[src/rtl/clk_div_prog_if.sv]
// clk_div_prog_if -- control/status bundle for the programmable clock divider.
//
// Signals:
//   en      count enable (low freezes the divider)
//   div_i   requested divisor, W bits
//   load_i  one-cycle strobe capturing div_i
//   clk_o   divided clock
//   tick_o  one-cycle pulse at each period wrap
//   upd_o   one-cycle pulse when a pending divisor becomes active
//   err_o   one-cycle pulse when a load is rejected (div_i < 2)
//   div_o   currently active divisor
//
// Modports:
//   master  the controller side (drives en/div_i/load_i)
//   slave   the divider side (drives the outputs)
//
// W must match the W of the clk_div_prog instance it connects to.

interface clk_div_prog_if #(
  parameter int unsigned W = 8
) ();

  logic         en;
  logic [W-1:0] div_i;
  logic         load_i;
  logic         clk_o;
  logic         tick_o;
  logic         upd_o;
  logic         err_o;
  logic [W-1:0] div_o;

  modport master (
    output en,
    output div_i,
    output load_i,
    input  clk_o,
    input  tick_o,
    input  upd_o,
    input  err_o,
    input  div_o
  );

  modport slave (
    input  en,
    input  div_i,
    input  load_i,
    output clk_o,
    output tick_o,
    output upd_o,
    output err_o,
    output div_o
  );

endinterface

[src/rtl/clk_div_prog.sv]
// clk_div_prog -- runtime-programmable integer clock divider.
//
// Produces a registered divided clock (period N clk cycles, low phase first) and a
// one-cycle tick at every period wrap. A new divisor is loaded with a strobe, held
// pending, and becomes active only at the next wrap so the output never glitches.
//
// Parameters:
//   W        divisor/counter width; legal divisors 2 .. 2^W-1
//   DEF_DIV  active divisor after reset (2 .. 2^W-1)
//
// Ports:
//   clk      source clock (rising edge, plus falling edge for the optional stage)
//   rstn     synchronous active-low reset
//   bus      clk_div_prog_if.slave: en, div_i, load_i in; clk_o, tick_o, upd_o,
//            err_o, div_o out
//
// Build option:
//   CLKDIV_ODD_DUTY50_EN  when defined, a falling-edge flop stretches the high phase
//                         by half a clk cycle for odd N, giving exact 50 % duty.
//                         Even N is unaffected. Undefined: pure rising-edge design,
//                         odd N has duty floor(N/2)/N.

module clk_div_prog #(
  parameter int unsigned W       = 8,
  parameter int unsigned DEF_DIV = 4
) (
  input logic          clk,
  input logic          rstn,
  clk_div_prog_if.slave bus
);

  localparam logic [W-1:0] DefDiv = W'(DEF_DIV);
  localparam logic [W-1:0] One    = W'(1);
  localparam logic [W-1:0] MinDiv = W'(2);

  logic [W-1:0] cnt_q, cnt_d;
  logic [W-1:0] div_q, div_d;
  logic [W-1:0] pend_q, pend_d;
  logic         pend_v_q, pend_v_d;
  logic         clk_q, clk_d;
  logic         tick_q, tick_d;
  logic         upd_q, upd_d;
  logic         err_q, err_d;

  logic         wrap;
  logic         load_ok;
  logic         load_bad;
  logic         apply;
  logic [W:0]   low_len;

  always_comb begin
    // >= rather than == so a corrupted counter still recovers at the next edge.
    wrap     = bus.en && (cnt_q >= (div_q - One));
    load_ok  = bus.load_i && (bus.div_i >= MinDiv);
    load_bad = bus.load_i && (bus.div_i < MinDiv);
    // A valid load on the wrap edge replaces the pending value instead of applying it.
    apply    = wrap && pend_v_q && !load_ok;
    // Low phase is ceil(N/2); one extra bit so N = 2^W-1 does not overflow.
    low_len  = ({1'b0, div_q} + (W+1)'(1)) >> 1;

    cnt_d    = cnt_q;
    clk_d    = clk_q;
    div_d    = div_q;
    pend_d   = pend_q;
    pend_v_d = pend_v_q;
    tick_d   = wrap;
    upd_d    = apply;
    err_d    = load_bad;

    if (bus.en) begin
      cnt_d = wrap ? '0 : cnt_q + One;
      // After a wrap cnt_d is 0 and low_len >= 1, so the period always opens low.
      clk_d = ({1'b0, cnt_d} >= low_len);
    end

    if (apply) begin
      div_d    = pend_q;
      pend_v_d = 1'b0;
    end

    if (load_ok) begin
      pend_d   = bus.div_i;
      pend_v_d = 1'b1;
    end
  end

  always_ff @(posedge clk) begin
    if (!rstn) begin
      cnt_q    <= '0;
      div_q    <= DefDiv;
      pend_q   <= '0;
      pend_v_q <= 1'b0;
      clk_q    <= 1'b0;
      tick_q   <= 1'b0;
      upd_q    <= 1'b0;
      err_q    <= 1'b0;
    end else begin
      cnt_q    <= cnt_d;
      div_q    <= div_d;
      pend_q   <= pend_d;
      pend_v_q <= pend_v_d;
      clk_q    <= clk_d;
      tick_q   <= tick_d;
      upd_q    <= upd_d;
      err_q    <= err_d;
    end
  end

`ifdef CLKDIV_ODD_DUTY50_EN
  // Half-cycle extension: follows clk_q on the falling edge for odd N only, so the
  // OR keeps clk_o high for an extra half clk cycle after clk_q drops.
  logic q_n;

  always_ff @(negedge clk) begin
    if (!rstn) begin
      q_n <= 1'b0;
    end else begin
      q_n <= clk_q & div_q[0];
    end
  end

  assign bus.clk_o = clk_q | q_n;
`else
  assign bus.clk_o = clk_q;
`endif

  assign bus.tick_o = tick_q;
  assign bus.upd_o  = upd_q;
  assign bus.err_o  = err_q;
  assign bus.div_o  = div_q;

endmodule

[src/flat_wrapper.sv]
// flat-port wrapper written by rule: the top's interface ports become plain ports
module clk_div_prog_flat 
#(
  parameter int unsigned W       = 8,
  parameter int unsigned DEF_DIV = 4
)
  (clk, rstn, bus_en, bus_div_i, bus_load_i, bus_clk_o, bus_tick_o, bus_upd_o, bus_err_o, bus_div_o);
  clk_div_prog_if #(.W(W)) bus_i ();
  input logic clk;
  input logic rstn;
  input wire logic [$bits(bus_i.en)-1:0] bus_en;
  input wire logic [$bits(bus_i.div_i)-1:0] bus_div_i;
  input wire logic [$bits(bus_i.load_i)-1:0] bus_load_i;
  output wire logic [$bits(bus_i.clk_o)-1:0] bus_clk_o;
  output wire logic [$bits(bus_i.tick_o)-1:0] bus_tick_o;
  output wire logic [$bits(bus_i.upd_o)-1:0] bus_upd_o;
  output wire logic [$bits(bus_i.err_o)-1:0] bus_err_o;
  output wire logic [$bits(bus_i.div_o)-1:0] bus_div_o;
  assign bus_i.en = bus_en;
  assign bus_i.div_i = bus_div_i;
  assign bus_i.load_i = bus_load_i;
  assign bus_clk_o = bus_i.clk_o;
  assign bus_tick_o = bus_i.tick_o;
  assign bus_upd_o = bus_i.upd_o;
  assign bus_err_o = bus_i.err_o;
  assign bus_div_o = bus_i.div_o;
  clk_div_prog #(.W(W), .DEF_DIV(DEF_DIV)) u_core (.clk(clk), .rstn(rstn), .bus(bus_i));
endmodule
[config.mk]
export PLATFORM = asap7
export DESIGN_NAME = clk_div_prog_flat
export DESIGN_NICKNAME = d
export VERILOG_FILES = /design/src/rtl/clk_div_prog_if.sv /design/src/rtl/clk_div_prog.sv /design/src/flat_wrapper.sv
export SDC_FILE = /design/constraint.sdc
export NUM_CORES = 1
export LEC_CHECK = 0
export BUFFER_PORTS_ARGS = -buffer_cell BUFx4_ASAP7_75t_R
export CELL_PAD_IN_SITES_DETAIL_PLACEMENT = 0
export CELL_PAD_IN_SITES_GLOBAL_PLACEMENT = 1
export CORE_UTILIZATION = 47
export CORNER = TC
export CTS_CLUSTER_SIZE = 16
export DETAILED_ROUTE_END_ITERATION = 6
export PLACE_DENSITY_LB_ADDON = 0.1
export SYNTH_ARGS = -nofsm -noshare
export SYNTH_HDL_FRONTEND = slang
export SYNTH_SLANG_ARGS = --single-unit
[constraint.sdc]
# times in ps, capacitances in fF
create_clock -name clk -period 560 [get_ports clk]
set_input_delay 28 -clock clk [delete_from_list [all_inputs] [get_ports clk]]
set_output_delay 28 -clock clk [all_outputs]
set_load 2 [all_outputs]
==> impl_results.md, run 1 <==
* CTS root buf: BUFx2
* Leakage at roughly 32 nW
* DR top layer: M5
* M2 wire length at approximately 260 µm
* Largest net degree at the start of global routing at 28
* Count leader, synth: INVx1
* Register area at 8.46 µm²
* H-tree depth at 2
* Vias per inst at a little over 7
* Number of nets in the layout at 284
* Detailed Route Iter0 Violations at 24
* Cell area after layout at between 30 and 40 µm²
* Die area at between 100 and 150 µm²
* FILL cells at ~350
* Maximum VDD drop at roughly 0.0011 V
* Synth top area share at 0.271
* Synth Area per Inst at between 0.1 and 0.15 µm²
* Total power draw at between 150 and 200 µW
* Setup TNS at 0 ps
* Max-slew headroom at 0.572
* TritonCTS buffer count at 5
* Worst Path Max Fanout at 17
* Total Wirelength at approximately 580 µm
* Setup violators final at 0
* Total congestion overflow at 0
* Largest cells by area after synthesis: DFFHQNx1, OA211x2, AO21x1
* Final period util at 0.890
* Vias at about 2300
* Die X at 10.1 µm
* Post-synth ARST share at 0
* CP startpoint kind: flip-flop
* Mapped Cells at 260
* M3 wire len at ~250 µm
* Area growth, synth to finish at 10.0%
* Hold-fix buffer count after cts at 0
* DRT antenna net count at 0
* Core area at 63.4 µm²
* CTS resizes at 0
* Kind of critical path: flip-flop to flip-flop
* Max-cap viol count at 0
* M4 wire length at roughly 50 µm
* Warnings, synthesis at 1
* Clock sinks at 29
* Clock latency on the worst-skew pair at a little over 50 ps
* Synth Cell Area at between 30 and 40 µm²
* Required time of the critical path at 610 ps
* Num ports at 24
* RSZ-0062 raised after global routing: false
* Clk buf depth at 2
* Worst-Margin Slew at 137 ps
* Synthesized Nets at approximately 270
* Drt wl/cell at about 1.8 µm
* Reg2reg setup slack at just over 60 ps
* Inserted Diodes at 0
* First-pass GRT wire length at ~950 µm
* Worst Path Arrival at around 550 ps
* Global Route Usage Sum at 0.0738
* Min Clock Period, post-route at around 500 ps
* Drc violations at 0
* Fmax achieved at 2.01 GHz
* Initial Utilization at 0.492
* Slew Limit Fails at 0
* Multi-input logic area at 19.0 µm²
* CP Capture Type: flip-flop
* Worst Hold Class: primary input to flip-flop
* Unique masters post-synth at 37
* Post-synth top cells: INVx1, DFFHQNx1, AO21x1, OA211x2
* Status: completed
* Ratio of cells with drive above 1 in the final layout at 0.407
* Clock-pin slew on the worst setup and hold paths at around 32 ps
* Sequential-to-total area share from yosys stat at 0.271
* Dominant cell type by area after synthesis: DFFHQNx1
* # rows at 29
* Post-CTS setup buffers at 0
* Number of global-route vias before repair at about 2100
* Routability cong. at 0.563
* HPWL Detailed at approximately 430 µm
* First-pass DRT Iterations at 4
* Placement Cell Area at roughly 33 µm²
* Ys flop type: DFFHQNx1
* Placed instance count at 323
* Power density over the cells at approximately 4900 nW/µm²
* Die H at 10.1 µm
* TritonCTS clock tree: done
* Clk_skew at approximately 4.4 ps
* Layout Cells excl Fill at roughly 330
* Fin Hold WS at between 3 and 4 ps
* Final Hold Vio Count at 0
* # port buffers at 23
* Synth Register Bits at 29
-- stage by stage --
stage               worst slack (ps)   util
floorplan                        127      -
global placement                70.5  0.526
detailed placement              67.2  0.526
finish                          61.7  0.542
global route                    39.8  0.542
CTS                             64.4  0.542
-- power by group --
group	switching (mW)	internal [mW]
Combinational	0.0203	0.0242
Clock	0.0239	0.0307
Sequential	0.00411	0.0655
-- cell type report --
| class | count | area share |
|---|---|---|
| well taps | 58 | 0.0492 |
| repair buffers | 25 | 0.0734 |
| flip-flops and latches | 29 | 0.246 |
| clock inverters | 1 | 0.00212 |
| inverters | 37 | 0.0480 |
| clock buffers | 7 | 0.0267 |
| multi-input cells | 174 | 0.554 |
-- critical path, stage by stage, from the launching register on --
cell,delay [ps]
DFFHQNx1,90
AND4x1,53
XNOR2x1,19
OR4x1,39
AO21x1,21
AO221x1,41
AO22x2,32
AO21x1,46
OR3x1,85
OR2x2,44
AO21x2,24
-- state kept, by name (all words and copies together), names as in the netlist --
signal / count
u_core.bus.upd_o: 1
u_core.pend_v_q: 1
u_core.cnt_q: 8
u_core.bus.div_o: 8
u_core.bus.err_o: 1
u_core.pend_q: 8
u_core.bus.clk_o: 1
u_core.bus.tick_o: 1
-- cell usage in the layout, fill, tap and decap left out, drive strengths merged, types with 5 or more instances in the layout --
master	instances
NOR2	7
OR3	14
DFFHQN	29
AND2	15
OR2	5
BUF	32
INV	38
AO21	27
OA211	25
AND3	12
AO221	6
NAND2	15
OA21	8
XNOR2	11
-- worst paths after layout --
path / cells after the start / startpoint / to
min: 2 / bus_load_i / u_core.bus.err_o
min reg2reg: 2 / u_core.pend_v_q / u_core.pend_v_q
max: 10 / u_core.bus.div_o[0] / u_core.bus.div_o[2]
max reg2reg: 10 / u_core.bus.div_o[0] / u_core.bus.div_o[2]
-- routing by layer --
layer | vias to the layer above | GRT usage
M6 | 0 | 0
M7 | - | 0
M2 | 1279 | 0.180
M1 | 925 | -
M3 | 109 | 0.130
M5 | 0 | 0.0258
M4 | 21 | 0.0255
-- cell families after synthesis --
family                   Yosys count  synth area share
AO/OA/AOI/OAI                     81             0.302
adder cells (fa/ha/maj)            3            0.0126
buffers and inverters             57             0.119
AND/OR/NAND/NOR                   78             0.234
XOR/XNOR                          12            0.0621
flip-flops                        29             0.271
No activity file was read; power rests on OpenSTA's default activity.
==> run 2, diff against run 1 <==
Settings changed: CELL_PAD_IN_SITES_DETAIL_PLACEMENT 0 to default, CELL_PAD_IN_SITES_GLOBAL_PLACEMENT 1 to default, CORE_UTILIZATION 47 to 50, PLACE_DENSITY from default to 0.71, PLACE_DENSITY_LB_ADDON 0.1 to default.
==> run 2 against run 1 <==
Effect of this change:
- fmax rose by 5.8%
- final area up 0.30%
- die area shrank 4.8%
- via count fell by 2.3%
- largest power group unchanged
- highest routed layer unchanged
==> impl_results.md, run 2 (synthesized netlist as in run 1, its figures left out) <==
* Status: completed
* Reg2reg setup slack at 89 ps
* Min Clock Period, post-route at about 470 ps
* Worst Path Max Fanout at 17
* Clk_skew at just under 7 ps
* TritonCTS clock tree: done
* CTS root buf: BUFx2
* Number of nets in the layout at 286
* Maximum VDD drop at around 0.0013 V
* Drt wl/cell at between 1.5 and 2 µm
* Worst setup endpoint: u_core.bus.div_o[2]
* Initial Utilization at 0.527
* CP Capture Type: flip-flop
* Detailed Route Iter0 Violations at 56
* Global Route Usage Sum at 0.0740
* Reg2Reg Depth at 10
* Vias at 2280
* Routability cong. at about 0.56
* Max-cap viol count at 0
* Vias per inst at between 6 and 7
* DRT antenna net count at 0
* Die area at around 100 µm²
* Fmax achieved at around 2.1 GHz
* Multi-input logic area at ~19 µm²
* Worst R2R End: u_core.bus.div_o[2]
* Slew Limit Fails at 0
* Placed instance count at about 320
* Worst Path Arrival at around 520 ps
* HPWL Detailed at between 400 and 500 µm
* Kind of critical path: flip-flop to flip-flop
* Leakage at ~32 nW
* CP startpoint kind: flip-flop
* Clock sinks at 29
* Register area at around 8.5 µm²
* Clk buf depth at 2
* Fin Hold WS at roughly 10 ps
* H-tree depth at 2
* # rows at 28
* Power density over the cells at ~4900 nW/µm²
* Post-CTS setup buffers at 0
* First-pass DRT Iterations at 4
* Clock latency on the worst-skew pair at around 53 ps
* Final period util at 0.841
* Commonest non-fill, non-tap cell in the layout: INVx1
* Total Wirelength at 578 µm
* Hold path start: bus_div_i[0]
* # port buffers at 23
* Number of global-route vias before repair at a little over 2000
* TritonCTS buffer count at 5
* Drc violations at 0
* Max-slew headroom at 0.565
* Inserted Diodes at 0
* Commonest non-fill, non-tap cells in the layout: INVx1, DFFHQNx1, AO21x1, OA211x2, BUFx4
* Total congestion overflow at 0
* Layout Cells excl Fill at around 330
* CTS resizes at 0
* Setup violators final at 0
* Die H at between 9 and 10 µm
* Hold-fix buffer count after cts at 0
* Worst-Margin Slew at around 140 ps
* Worst Setup SP: u_core.bus.div_o[1]
* Required time of the critical path at 612 ps
* Setup TNS at 0 ps
* Core area at roughly 59 µm²
* RSZ-0062 raised after global routing: false
* Num ports at 24
* Area growth, synth to finish at 10.4%
* FILL cells at between 300 and 400
* Core Util, Final at 0.582
* Largest net degree at the start of global routing at 28
* First-pass GRT wire length at roughly 940 µm
* Clock-pin slew on the worst setup and hold paths at between 30 and 40 ps
* Die X at around 9.9 µm
* Ratio of cells with drive above 1 in the final layout at 0.411
* Worst r2r src: u_core.bus.div_o[1]
* Final Hold Vio Count at 0
* Worst Hold Class: primary input to flip-flop
==> run 2: changes by cell type in the layout (fill, tap and decap cells not counted), sizes merged <==
cell / delta
BUF: +2
==> run 2: metal layers <==
metal | share of wire | GRT usage | wire length [µm] | vias up
M1 | - | - | - | 929
M2 | 0.42 | 0.177 | 244 | 1231
M3 | 0.47 | 0.135 | 271 | 95
M4 | 0.069 | 0.0240 | 40 | 25
M5 | 0.038 | 0.0258 | 22 | 0
M6 | 0 | 0 | 0 | 0
M7 | 0 | 0 | 0 | -
==> run 2: power breakdown <==
group | switching (mW) | internal (mW)
logic | 0.0204 | 0.0247
clock network | 0.0248 | 0.0307
registers | 0.00405 | 0.0655
total | 0.0492 | 0.121
==> run 2: worst min path at each step <==
stage	end	cells past startpoint
2_1_floorplan	u_core.bus.upd_o	2
3_3_place_gp	u_core.bus.err_o	2
3_5_place_dp	u_core.bus.err_o	2
4_1_cts	u_core.bus.err_o	2
5_1_grt	u_core.pend_q[0]	2
6_report	u_core.pend_q[0]	2
==> run 2: critical path, cell delays in order, from the launching register on <==
cell	delay (ps)
DFFHQNx1	90
AND4x1	52
XNOR2x1	19
OR4x1	39
AO21x1	20
AO221x1	42
AO22x2	32
AO21x1	24
OR3x1	78
OR2x2	44
AO21x2	24
==> run 2: layout make-up <==
type | instances | area share
inverters | 37 | 0.0478
repair buffers | 27 | 0.0779
flip-flops and latches | 29 | 0.245
clock inverters | 1 | 0.00212
multi-input cells | 174 | 0.553
clock buffers | 7 | 0.0267
well taps | 56 | 0.0474
==> run 2: per-stage QoR <==
step	instance area [µm²]	worst slack, ps	total power, mW
finish	34.5	89.0	0.170
global route	34.5	73.1	0.175
CTS	34.4	93.7	0.170
detailed placement	33.4	97.9	0.117
global placement	33.4	100	0.117
floorplan	31.2	127	0.111
